`config.mk`:
```
export PLATFORM = asap7
export DESIGN_NAME = uart_rx_sequencer
export DESIGN_NICKNAME = d
export VERILOG_FILES = /design/src/rtl/uart_rx_sequencer.sv
export SDC_FILE = /design/constraint.sdc
export NUM_CORES = 1
export LEC_CHECK = 0
export BUFFER_PORTS_ARGS = -buffer_cell BUFx4_ASAP7_75t_R
export CAP_MARGIN = 20
export CELL_PAD_IN_SITES_DETAIL_PLACEMENT = 1
export CELL_PAD_IN_SITES_GLOBAL_PLACEMENT = 2
export CORE_ASPECT_RATIO = 0.75
export CORE_MARGIN = 1
export CORE_UTILIZATION = 31
export CORNER = TC
export CTS_CLUSTER_SIZE = 25
export DETAILED_ROUTE_END_ITERATION = 6
export PLACE_DENSITY = 0.81
export SETUP_SLACK_MARGIN = 2.0
export SYNTH_ARGS = -nofsm -noshare
export SYNTH_HDL_FRONTEND = slang
export SYNTH_SLANG_ARGS = --single-unit
```
`constraint.sdc`:
```
# times in ps, capacitances in fF
create_clock -name CLK -period 230 [get_ports CLK]
set_input_delay 46 -clock CLK [delete_from_list [all_inputs] [get_ports CLK]]
set_output_delay 46 -clock CLK [all_outputs]
set_load 5 [all_outputs]
```
`src/rtl/uart_rx_sequencer.sv`:
```
// uart_rx_sequencer: control FSM for the UART receive path.
// Synchronizes the serial line, validates the start bit at mid-bit and issues
// single-cycle strobes at the centre of every data, parity and stop bit.
// Optional feature macro: RX_PARITY_EN (adds the PARITY state and parity_load).
module uart_rx_sequencer #(
  parameter int unsigned CLKS_PER_BIT = 16,
  parameter int unsigned DATA_BITS    = 8
) (
  input  logic CLK,
  input  logic RST,
  input  logic RX_in,
  input  logic rx_en,
  output logic rx_bit,
  output logic shift,
  output logic parity_load,
  output logic check_stop,
  output logic frame_done,
  output logic start_glitch,
  output logic busy
);

  localparam int unsigned CntW = $clog2(CLKS_PER_BIT);
  localparam logic [CntW-1:0] CntHalfLast = CntW'(CLKS_PER_BIT / 2 - 1);
  localparam logic [CntW-1:0] CntLast     = CntW'(CLKS_PER_BIT - 1);
  localparam logic [2:0]      IdxLast     = 3'(DATA_BITS - 1);

  typedef enum logic [2:0] {
    StIdle,
    StStart,
    StData,
`ifdef RX_PARITY_EN
    StParity,
`endif
    StStop
  } state_e;

  state_e          r_state;
  state_e          w_state_next;
  logic [CntW-1:0] r_cnt;
  logic [CntW-1:0] w_cnt_next;
  logic [2:0]      r_idx;
  logic [2:0]      w_idx_next;
  logic            r_sync1;
  logic            r_sync2;
  logic            r_glitch;
  logic            w_glitch_next;

  // Two-flop synchronizer for the asynchronous line; resets to idle-high.
  always_ff @(posedge CLK) begin
    if (RST) begin
      r_sync1 <= 1'b1;
      r_sync2 <= 1'b1;
    end else begin
      r_sync1 <= RX_in;
      r_sync2 <= r_sync1;
    end
  end

  assign rx_bit = r_sync2;

  // State, bit-timing counter, bit index and registered glitch pulse.
  always_ff @(posedge CLK) begin
    if (RST) begin
      r_state  <= StIdle;
      r_cnt    <= '0;
      r_idx    <= '0;
      r_glitch <= 1'b0;
    end else begin
      r_state  <= w_state_next;
      r_cnt    <= w_cnt_next;
      r_idx    <= w_idx_next;
      r_glitch <= w_glitch_next;
    end
  end

  // Next-state logic and mid-bit strobe decode.
  always_comb begin
    w_state_next  = r_state;
    w_cnt_next    = r_cnt + CntW'(1);
    w_idx_next    = r_idx;
    w_glitch_next = 1'b0;
    shift         = 1'b0;
    parity_load   = 1'b0;
    check_stop    = 1'b0;

    case (r_state)
      StIdle: begin
        w_cnt_next = '0;
        if (rx_en && !r_sync2) begin
          w_state_next = StStart;
        end
      end
      StStart: begin
        if (r_cnt == CntHalfLast) begin
          w_cnt_next = '0;
          w_idx_next = '0;
          if (!r_sync2) begin
            w_state_next = StData;
          end else begin
            // Line went back high before mid start bit: treat as noise.
            w_state_next  = StIdle;
            w_glitch_next = 1'b1;
          end
        end
      end
      StData: begin
        if (r_cnt == CntLast) begin
          shift      = 1'b1;
          w_cnt_next = '0;
          w_idx_next = r_idx + 3'd1;
          if (r_idx == IdxLast) begin
`ifdef RX_PARITY_EN
            w_state_next = StParity;
`else
            w_state_next = StStop;
`endif
          end
        end
      end
`ifdef RX_PARITY_EN
      StParity: begin
        if (r_cnt == CntLast) begin
          parity_load  = 1'b1;
          w_cnt_next   = '0;
          w_state_next = StStop;
        end
      end
`endif
      StStop: begin
        if (r_cnt == CntLast) begin
          // Leaving at mid stop bit lets a back-to-back start edge be caught.
          check_stop   = 1'b1;
          w_cnt_next   = '0;
          w_state_next = StIdle;
        end
      end
      default: begin
        w_cnt_next   = '0;
        w_state_next = StIdle;
      end
    endcase
  end

  assign frame_done   = check_stop;
  assign start_glitch = r_glitch;
  assign busy         = (r_state != StIdle);

endmodule

```
==> results of run 1 <==
## worst reg2reg max path, stage delays in order, from the launching register on
cell	delay, ps
DFFHQNx1	57
OR3x2	41
OR3x2	46
INVx5	11
BUFx3	16
BUFx3	15
AND2x4	17
OA21x2	20
## metal layers
layer / global-route usage, % / vias to the layer above / wire [µm]
M5: 2.74 / 0 / 7
M3: 8.49 / 20 / 81
M6: 0 / 0 / 0
M1: - / 281 / -
M7: 0 / - / 0
M4: 2.49 / 8 / 11
M2: 9.86 / 349 / 73
## kinds of logic after synthesis
kind of cell	after synthesis
buffers and inverters	14
and+or+nand+nor	24
DFF	12
AOI/OAI and AO/OA	14
other	1
xor gates and xnor gates	1
## area by class of cell
class / instances / area [µm²]
tie cells: 1 / 0.0437
inverters: 11 / 0.554
repair buffers: 30 / 3.05
multi-input cells: 39 / 4.17
flip-flops and latches: 12 / 3.50
well taps: 32 / 0.933
fillers: 188 / 13.3
clock buffers: 4 / 0.335
## cells in the mapped netlist
library cell	n
OR3x1	3
OAI21x1	3
AND2x4	1
AND4x1	1
AOI21x1	2
NAND3x1	1
OR3x2	2
DFFHQNx1	12
INVx5	1
OR4x1	2
AND3x1	4
OA21x2	3
BUFx2	2
AND4x2	1
OA211x2	3
TIELOx1	1
AOI211x1	1
XOR2x2	1
AO21x1	2
OR4x2	1
INVx1	10
BUFx3	1
NOR2x1	1
NAND2x1	3
OR2x2	4
## worst paths after layout
kind                                          start                 endpoint
worst min-delay path                            RST  r_state[0]$_SDFFE_PP0P_
worst max register to register  r_cnt[0]$_SDFF_PP0_    r_idx[0]$_SDFFE_PP0P_
worst min register to register   r_sync1$_SDFF_PP1_        rx_bit$_SDFF_PP1_
worst max-delay path            r_cnt[2]$_SDFF_PP0_               frame_done
## registers in the layout, indices dropped and copies added (netlist names)
| signal | flops |
|---|---|
| rx_bit | 1 |
| r_cnt | 4 |
| r_idx | 3 |
| start_glitch | 1 |
| r_state | 2 |
| r_sync1 | 1 |
## metrics by stage
step / hold WS, ps / util, % / area, µm² / setup TNS [ps] / instances
floorplan: 40.7 / - / 8.46 / -7.15 / 66
global placement: 46.0 / 42.6 / 11.0 / -5.04 / 115
detailed placement: 46.8 / 42.6 / 11.0 / -23.1 / 115
CTS: 21.7 / 46.7 / 12.1 / -110 / 125
global route: 21.2 / 48.6 / 12.6 / -145 / 129
finish: 21.5 / 48.6 / 12.6 / -111 / 129
## power breakdown
part | internal [mW] | total (mW) | switching (mW) | leakage [nW]
registers | 0.0621 | 0.0628 | 0.000666 | 2.63
logic | 0.00437 | 0.00916 | 0.00477 | 12.5
clock network | 0.0213 | 0.0438 | 0.0225 | 0.341
total | 0.0878 | 0.116 | 0.0279 | 15.4
## timing repair
| item | CTS | global route |
|---|---|---|
| setup buffers | 6 | 4 |
| gates resized for setup | 8 | 4 |
| endpoints found under the setup margin | 8 | 8 |
| pin swaps | 4 | 5 |
==> flow_summary_export.csv, run 1 <==
group,metric,value,unit
die,num_rows,16,
clock_network,cts_buffers,3,
synth,synth-seq-cells,12,
outcome,failed_checks,"negative setup slack",
global_route,grt_pass1_vias,662,
route,drt_wl_total,173,µm
synth,yosysTopAreaCell,"DFFHQNx1",
outcome,status,"finished with violations",
clock_network,clk_path_buf_depth,2,
hold_path,hold_depth,2,
placed_design,hpwl,131,µm
sta,fmax,3.73,GHz
cells_and_area,fin_nets,102,
synth,ys_warn_count,1,
sta,hold_viol,0,
clock_network,cts_sinks,12,
critical_path,slowest_delay,56,ps
synth,synth_comb_area_leader,"simple AND/OR/NAND/NOR gates",
power_and_ir_drop,p_leak,15.4,nW
cells_and_area,final_cell_mix,"BUFx3, DFFHQNx1, INVx1",
clock_network,path_clk_slew,25,ps
clock_network,worstSkewPairLatency,42,ps
sta,slew_violations,0,
clock_network,cts_tree,"built",
critical_path,path_depth,5,
synth,synthCells,66,
cells_and_area,drive_above_1_share,54.6,%
hold_path,hp-class,"in -> reg",
synth,synthesis.nets,70,
cells_and_area,antennaDiodeCount,0,
critical_path,critPathBufInv,3,
global_route,grt_overflow_total,0,
placed_design,gp_congestion,0.487,
synth,synth_xor_area_share,1.90,%
route,drt_iter0_drc,7,
synth,synth_top_area_share,41.5,%
cells_and_area,syn2layout_area_growth,49.3,%
synth,syn_avg_cell_area,0.128,µm²
die,die_w,8.02,µm
route,drtAntennaViolNets,0,
placed_design,port_buffers,9,
sta,period_minus_slack,268,ps
sta,clock_skew,3.01,ps
critical_path,crit_path_start_kind,"flop",
critical_path,critPathTopFamily,"simple AND/OR/NAND/NOR gates",
critical_path,arrival,222,ps
synth,syn_area,8.43,µm²
critical_path,reg2reg_slack,-2,ps
die,dieArea,52.3,µm²
sta,setup_viol,4,
power_and_ir_drop,power_density,9190,nW/µm²
die,core,25.9,µm²
synth,synthAdderAreaFrac,0,%
job,drv_cap,0,
synth,yosysUniqueCellTypes,25,
global_route,grt_max_degree,8,
critical_path,critPathMaxFanout,2,
route,via_per_inst,5.10,
route,drt_pre_antenna_iters,2,
sta,rsz0062_at_grt,"true",
clock_network,cts-root-buf,"BUFx2",
sta,worstMarginPinSlew,54.3,ps
power_and_ir_drop,vdd_drop_max,1500,µV
die,io_pins,11,
sta,timing.final.crit_share,117,%
critical_path,worstPathRequired,184,ps
global_route,grt_pass1_wl,296,µm
sta,maxSlewHeadroom,83.0,%
sta,setup_ws,-38.4,ps
critical_path,path_cells,"BUFx3 > OR4x1 > OR2x2 > INVx2 > BUFx6f",
synth,synthTopCellsByArea,"DFFHQNx1, INVx1, AND3x1",
global_route,grt_usage,4.75,%
critical_path,crit_path_end_kind,"output port",
critical_path,worst-r2r-cell-count,7,
clock_network,cts_hold_buf,0,
placed_design,post-place-ws,-6.46,ps
die,die_h,6.52,µm
synth,synth_seq_area_share,41.5,%
route,num_vias,658,
die,initial_core_util,32.5,%
clock_network,htree_levels,1,
route,post_drt_wl_per_cell,1.34,µm
critical_path,crit_slowest_cell,"DFFHQNx1",
critical_path,crit_type,"reg -> out",
route,drc_errors,0,
synth,synthSimpleGateAreaFrac,28.0,%
synth,synth_compound_area_share,18.9,%
power_and_ir_drop,p_total,0.116,mW
cells_and_area,final_common_cell,"BUFx3",
(Power assumes the default switching activity.)
==> run 2, diff against run 1 <==
--- a/config.mk
+++ b/config.mk
@@ -5,17 +5,18 @@
 export SDC_FILE = /design/constraint.sdc
 export NUM_CORES = 1
 export LEC_CHECK = 0
-export BUFFER_PORTS_ARGS = -buffer_cell BUFx4_ASAP7_75t_R
 export CAP_MARGIN = 20
 export CELL_PAD_IN_SITES_DETAIL_PLACEMENT = 1
 export CELL_PAD_IN_SITES_GLOBAL_PLACEMENT = 2
 export CORE_ASPECT_RATIO = 0.75
 export CORE_MARGIN = 1
-export CORE_UTILIZATION = 31
+export CORE_UTILIZATION = 34
 export CORNER = TC
 export CTS_CLUSTER_SIZE = 25
 export DETAILED_ROUTE_END_ITERATION = 6
-export PLACE_DENSITY = 0.81
+export DONT_BUFFER_PORTS = 1
+export HOLD_SLACK_MARGIN = 12.0
+export PLACE_DENSITY = 0.8
 export SETUP_SLACK_MARGIN = 2.0
 export SYNTH_ARGS = -nofsm -noshare
 export SYNTH_HDL_FRONTEND = slang
==> run 2 against run 1 <==
The flow still finishes with violations (negative setup slack). Routed wire length rose by 7.5%. Clock skew shrank 0.36 ps. Combinational power shrank 8.3%. Register-to-register slack got worse by 11 ps. Global-route usage grew 0.11 points. Largest cell class unchanged. Largest power group unchanged. Critical endpoint is now shift. Count of clock-buffer cells in the layout stayed put. Sequential share of layout area grew 2.0 points. Final cell count fell by 6.2%.
==> flow_summary_export.csv, run 2 (same netlist as run 1, synthesis figures left out) <==
group,metric,value,unit
clock_network,worstSkewPairLatency,42,ps
cells_and_area,largest_reg_flops,4,
clock_network,htree_levels,1,
cells_and_area,final_cell_mix,"BUFx3, DFFHQNx1, INVx1",
clock_network,cts_buffers,3,
power_and_ir_drop,power.share.sequential,54.8,%
sta,slew_violations,0,
critical_path,worstPathRequired,184,ps
placed_design,port_buffers,0,
outcome,failed_checks,"negative setup slack",
hold_path,hp-start,"RST",
power_and_ir_drop,vdd_drop_max,3500,µV
global_route,grt_usage,4.87,%
critical_path,crit_path_end_kind,"output port",
global_route,grt_pass1_vias,629,
die,core,23.0,µm²
power_and_ir_drop,p_switching,0.0273,mW
sta,worstMarginPinSlew,55.0,ps
critical_path,crit_type,"reg -> out",
power_and_ir_drop,swShare,23.9,%
route,drt_iter0_drc,19,
sta,clock_skew,2.65,ps
global_route,grt_overflow_total,0,
placed_design,gp_congestion,0.487,
sta,setup_ws,-18.9,ps
die,initial_core_util,36.7,%
sta,setup_viol,5,
critical_path,worst-r2r-cell-count,6,
route,drc_errors,0,
global_route,grt_max_degree,8,
power_and_ir_drop,p_total,0.114,mW
power_and_ir_drop,power_density,9730,nW/µm²
route,drt_wl_total,186,µm
power_and_ir_drop,clkPwrFrac,37.8,%
hold_path,hold_end,"rx_bit$_SDFF_PP1_",
clock_network,cts_sinks,12,
sta,period_minus_slack,249,ps
critical_path,r2r-end,"r_idx[1]$_SDFFE_PP0P_",
cells_and_area,regMostFlops,"r_cnt",
cells_and_area,final_cells,121,
clock_network,cts_tree,"built",
cells_and_area,antennaDiodeCount,0,
sta,timing.final.crit_share,108,%
cells_and_area,nFillCells,169,
critical_path,crit_slowest_cell,"DFFHQNx1",
sta,fmax,4.02,GHz
critical_path,reg2reg_slack,-13,ps
critical_path,critPathMaxFanout,3,
critical_path,r2r-start,"r_cnt[1]$_SDFF_PP0_",
placed_design,post-place-ws,4.01,ps
job,drv_cap,0,
route,num_vias,657,
sta,rsz0062_at_grt,"true",
global_route,grt_pass1_wl,285,µm
cells_and_area,reg_top3,"r_cnt (4), r_idx (3), r_state (2)",
critical_path,crit_path_start_kind,"flop",
placed_design,hpwl,134,µm
clock_network,clk_path_buf_depth,2,
sta,hold_viol,0,
power_and_ir_drop,p_leak,13.7,nW
placed_design,dp.cells,104,
cells_and_area,syn2layout_area_growth,39.5,%
clock_network,path_clk_slew,24,ps
clock_network,cts-root-buf,"BUFx2",
cells_and_area,fin_nets,96,
hold_path,hp-class,"in -> reg",
critical_path,setup.worst_path.start,"r_cnt[1]$_SDFF_PP0_",
die,io_pins,11,
critical_path,slowest_delay,61,ps
power_and_ir_drop,p_comb_share,7.3,%
power_and_ir_drop,internal_power,0.0870,mW
die,die_h,6.31,µm
outcome,status,"finished with violations",
route,post_drt_wl_per_cell,1.54,µm
cells_and_area,final_common_cell,"BUFx3",
critical_path,crit_path_frequent_cell,"OR3x2",
die,dieArea,48.9,µm²
route,drtAntennaViolNets,0,
hold_path,hold_depth,2,
die,num_rows,15,
route,via_per_inst,5.43,
critical_path,arrival,203,ps
critical_path,path_cells,"OR3x2 > OR3x2 > INVx5",
cells_and_area,drive_above_1_share,51.6,%
die,die_w,7.75,µm
route,drt_pre_antenna_iters,2,
sta,maxSlewHeadroom,82.8,%
[run 2: critical path, delay by kind of cell, from the launching register on]
| kind | cells | cell delay, ps |
|---|---|---|
| flip-flops | 1 | 61 |
| buffers and inverters | 1 | 15 |
| AND/OR/NAND/NOR | 2 | 84 |
[run 2: power by group through the flow]
stage	combinational, mW	sequential, mW	clock (mW)
final	0.00840	0.0627	0.0432
after global routing	0.00869	0.0627	0.0462
after CTS	0.00765	0.0627	0.0435
after detailed placement	0.00601	0.0654	0
after global placement	0.00597	0.0654	0
after floorplan	0.00482	0.0653	0
[run 2: layout make-up]
type / count / area [µm²] / area share [%]
Sequential cell: 12 / 3.50 / 29.8
Timing Repair Buffer: 24 / 2.25 / 19.1
Tie cell: 1 / 0.0437 / 0.372
Tap cell: 30 / 0.875 / 7.44
Inverter: 11 / 0.583 / 4.96
Clock buffer: 4 / 0.335 / 2.85
Multi-Input combinational cell: 39 / 4.17 / 35.5
[run 2: how the worst max path moves through the flow]
| stage | cells after the start | endpoint | slack [ps] |
|---|---|---|---|
| finish | 3 | shift | -19 |
| global route | 3 | shift | -24 |
| CTS | 3 | shift | -17 |
| detailed placement | 5 | r_idx[0]$_SDFFE_PP0P_ | 4 |
| global placement | 5 | r_idx[0]$_SDFFE_PP0P_ | 6 |
| floorplan | 5 | r_idx[0]$_SDFFE_PP0P_ | -5 |
[run 2: routing by layer]
metal  vias up  global-route usage [%]  wire length (µm)
M1         269                       -                 -
M4          10                    3.43                17
M6           0                       0                 0
M7           -                       0                 0
M5           0                    1.80                 4
M3          28                    9.31                91
M2         350                    9.46                73
[run 2: timing repair]
item | CTS | global route
hold endpoints to repair | 5 | 0
pin swaps | 2 | 4
hold buffers | 2 | 0
cloned | 0 | 0
gates resized for setup | 4 | 5
setup buffers | 5 | 6
endpoints found under the setup margin | 4 | 7
[run 2: stage by stage]
stage | utilization (%) | instance area, µm² | TNS, ps | hold WS [ps]
global placement | 43.7 | 10.0 | 0 | 42.1
floorplan | - | 8.46 | -7.15 | 40.7
global route | 51.2 | 11.8 | -90.7 | 19.5
detailed placement | 43.7 | 10.0 | 0 | 42.0
CTS | 48.3 | 11.1 | -43.1 | 20.3
finish | 51.2 | 11.8 | -63.5 | 20.6
==> run 3, diff against run 2 <==
--- a/config.mk
+++ b/config.mk
@@ -12,9 +12,11 @@
 export CORE_MARGIN = 1
 export CORE_UTILIZATION = 34
 export CORNER = TC
+export CTS_CLUSTER_DIAMETER = 50
 export CTS_CLUSTER_SIZE = 25
 export DETAILED_ROUTE_END_ITERATION = 6
 export DONT_BUFFER_PORTS = 1
+export GPL_TIMING_DRIVEN = 0
 export HOLD_SLACK_MARGIN = 12.0
 export PLACE_DENSITY = 0.8
 export SETUP_SLACK_MARGIN = 2.0
==> run 3 against run 2 <==
The flow still finishes with violations (negative setup slack). Clock skew shrank 0.056 ps. First-iteration DRC count fell by 53%. Sequential cell count is the same. Clock power is 1% higher. Global-route usage is 0.47 points lower. Cell area decreased by 3.1%. Power is 0.44% higher. Combinational power barely moved. Worst hold slack got worse by 1.9 ps. Sequential power about the same. Final cell count down 3.3%. Die area unchanged. Critical path type unchanged. Highest routed layer unchanged.
==> flow_summary_export.csv, run 3 (same netlist as run 1, synthesis figures left out) <==
group,metric,value,unit
clock_network,clk_path_buf_depth,2,
outcome,status,"finished with violations",
placed_design,hpwl,107,µm
power_and_ir_drop,internal_power,0.0871,mW
cells_and_area,syn2layout_area_growth,35.1,%
placed_design,post-place-ws,-15.7,ps
critical_path,reg2reg_slack,-11,ps
critical_path,critPathMaxFanout,4,
cells_and_area,antennaDiodeCount,0,
route,drt_iter0_drc,9,
placed_design,gp_congestion,0.466,
critical_path,r2r-end,"r_idx[1]$_SDFFE_PP0P_",
sta,slew_violations,0,
cells_and_area,final_util,49.6,%
die,dieArea,48.9,µm²
die,core,23.0,µm²
die,initial_core_util,36.7,%
power_and_ir_drop,vdd_drop_max,4820,µV
power_and_ir_drop,swShare,24.2,%
outcome,failed_checks,"negative setup slack",
sta,timing.final.crit_share,115,%
clock_network,worstSkewPairLatency,42,ps
power_and_ir_drop,p_leak,12.8,nW
clock_network,htree_levels,1,
clock_network,cts_sinks,12,
sta,maxSlewHeadroom,81.4,%
sta,whs,18.8,ps
cells_and_area,final_cell_mix,"BUFx3, DFFHQNx1, INVx1",
cells_and_area,reg_top3,"r_cnt (4), r_idx (3), r_state (2)",
power_and_ir_drop,p_switching,0.0278,mW
clock_network,cts_tree,"built",
placed_design,placed_area,9.33,µm²
global_route,grt_pass1_vias,621,
cells_and_area,drive_above_1_share,50.6,%
power_and_ir_drop,clkPwrFrac,38.1,%
route,drtAntennaViolNets,0,
hold_path,hp-class,"in -> reg",
cells_and_area,fin_nets,92,
route,drc_errors,0,
sta,setup_viol,6,
global_route,grt_usage,4.39,%
placed_design,port_buffers,0,
sta,period_minus_slack,265,ps
sta,setup_ws,-34.8,ps
global_route,grt_pass1_wl,269,µm
power_and_ir_drop,p_comb_share,7.3,%
sta,fmax,3.78,GHz
critical_path,crit_path_end_kind,"output port",
critical_path,crit_slowest_cell,"DFFHQNx1",
critical_path,arrival,219,ps
job,drv_cap,0,
sta,rsz0062_at_grt,"true",
clock_network,path_clk_slew,25,ps
cells_and_area,regMostFlops,"r_cnt",
die,io_pins,11,
route,post_drt_wl_per_cell,1.44,µm
sta,clock_skew,2.60,ps
critical_path,path_cells,"BUFx3 > OR4x1 > OR2x2 > INVx3 > BUFx6f",
critical_path,crit_type,"reg -> out",
sta,hold_viol,0,
sta,worstMarginPinSlew,59.6,ps
die,num_rows,15,
critical_path,worst-r2r-cell-count,5,
critical_path,slowest_delay,51,ps
critical_path,crit_path_start_kind,"flop",
critical_path,worstPathRequired,184,ps
cells_and_area,largest_reg_flops,4,
global_route,grt_max_degree,8,
route,via_per_inst,5.41,
sta,fin_tns_setup,-93.7,ps
die,die_h,6.31,µm
cells_and_area,fin_area,11.4,µm²
critical_path,r2r-start,"r_state[1]$_SDFFE_PP0P_",
critical_path,setup.worst_path.start,"r_state[0]$_SDFFE_PP0P_",
power_and_ir_drop,power_density,10100,nW/µm²
global_route,grt_overflow_total,0,
clock_network,cts-root-buf,"BUFx2",
power_and_ir_drop,power.share.sequential,54.6,%
route,drt_wl_total,169,µm
route,drt_pre_antenna_iters,2,
cells_and_area,final_common_cell,"BUFx3",
die,die_w,7.75,µm
critical_path,critPathCapture,"frame_done",
clock_network,cts_buffers,3,
route,num_vias,633,
==> run 3: cell types whose count changed in the layout (fill, tap and decap cells not counted), sizes merged <==
cell | previous run | this run
BUF | 28 | 24
==> run 3: power groups by stage <==
stage	Sequential (mW)	Combinational [mW]	Clock (mW)
after global routing	0.0627	0.00873	0.0461
after global placement	0.0654	0.00522	0
final	0.0627	0.00837	0.0438
after floorplan	0.0653	0.00482	0
after detailed placement	0.0654	0.00521	0
after CTS	0.0627	0.00725	0.0440
==> run 3: stage by stage <==
stage	total power, mW	cells
2_1_floorplan	0.0701	66
3_3_place_gp	0.0706	96
3_5_place_dp	0.0706	96
4_1_cts	0.114	113
5_1_grt	0.118	117
6_report	0.115	117
==> run 3: what timing repair did <==
| item | in CTS | in global routing |
|---|---|---|
| setup buffers | 11 | 6 |
| hold endpoints to repair | 5 | 0 |
| pin swaps | 3 | 5 |
| resized for setup | 7 | 4 |
| hold buffers | 2 | 0 |
| endpoints found under the setup margin | 7 | 8 |
==> run 3: how the worst min path moves through the flow <==
stage / start / cells after the start / to
after floorplan: RST / 1 / r_state[0]$_SDFFE_PP0P_
after detailed placement: RST / 1 / r_state[0]$_SDFFE_PP0P_
after global routing: RST / 2 / rx_bit$_SDFF_PP1_
final: RST / 2 / rx_bit$_SDFF_PP1_
after global placement: RST / 1 / r_state[0]$_SDFFE_PP0P_
after CTS: RST / 2 / rx_bit$_SDFF_PP1_
==> run 3: critical path: cells and delay by family, from the launching register on <==
kind                   cells  cell delay (ps)
buffers and inverters      3               61
DFF                        1               51
and+or+nand+nor            2               63
==> run 3: per-layer routing <==
metal	global-route usage [%]	vias to the layer above	wire, µm
M1	-	261	-
M2	9.77	347	74
M3	7.20	18	74
M4	3.43	7	15
M5	1.54	0	4
M6	0	0	0
M7	0	-	0
==> run 3: area by class of cell <==
type                            count  area, µm²
Buffer                              3      0.306
Clock buffer                        4      0.335
Fill cell                         171       11.6
Inverter                           11      0.583
Multi-Input combinational cell     39       4.17
Sequential cell                    12       3.50
Tap cell                           30      0.875
Tie cell                            1     0.0437
Timing Repair Buffer               17       1.57
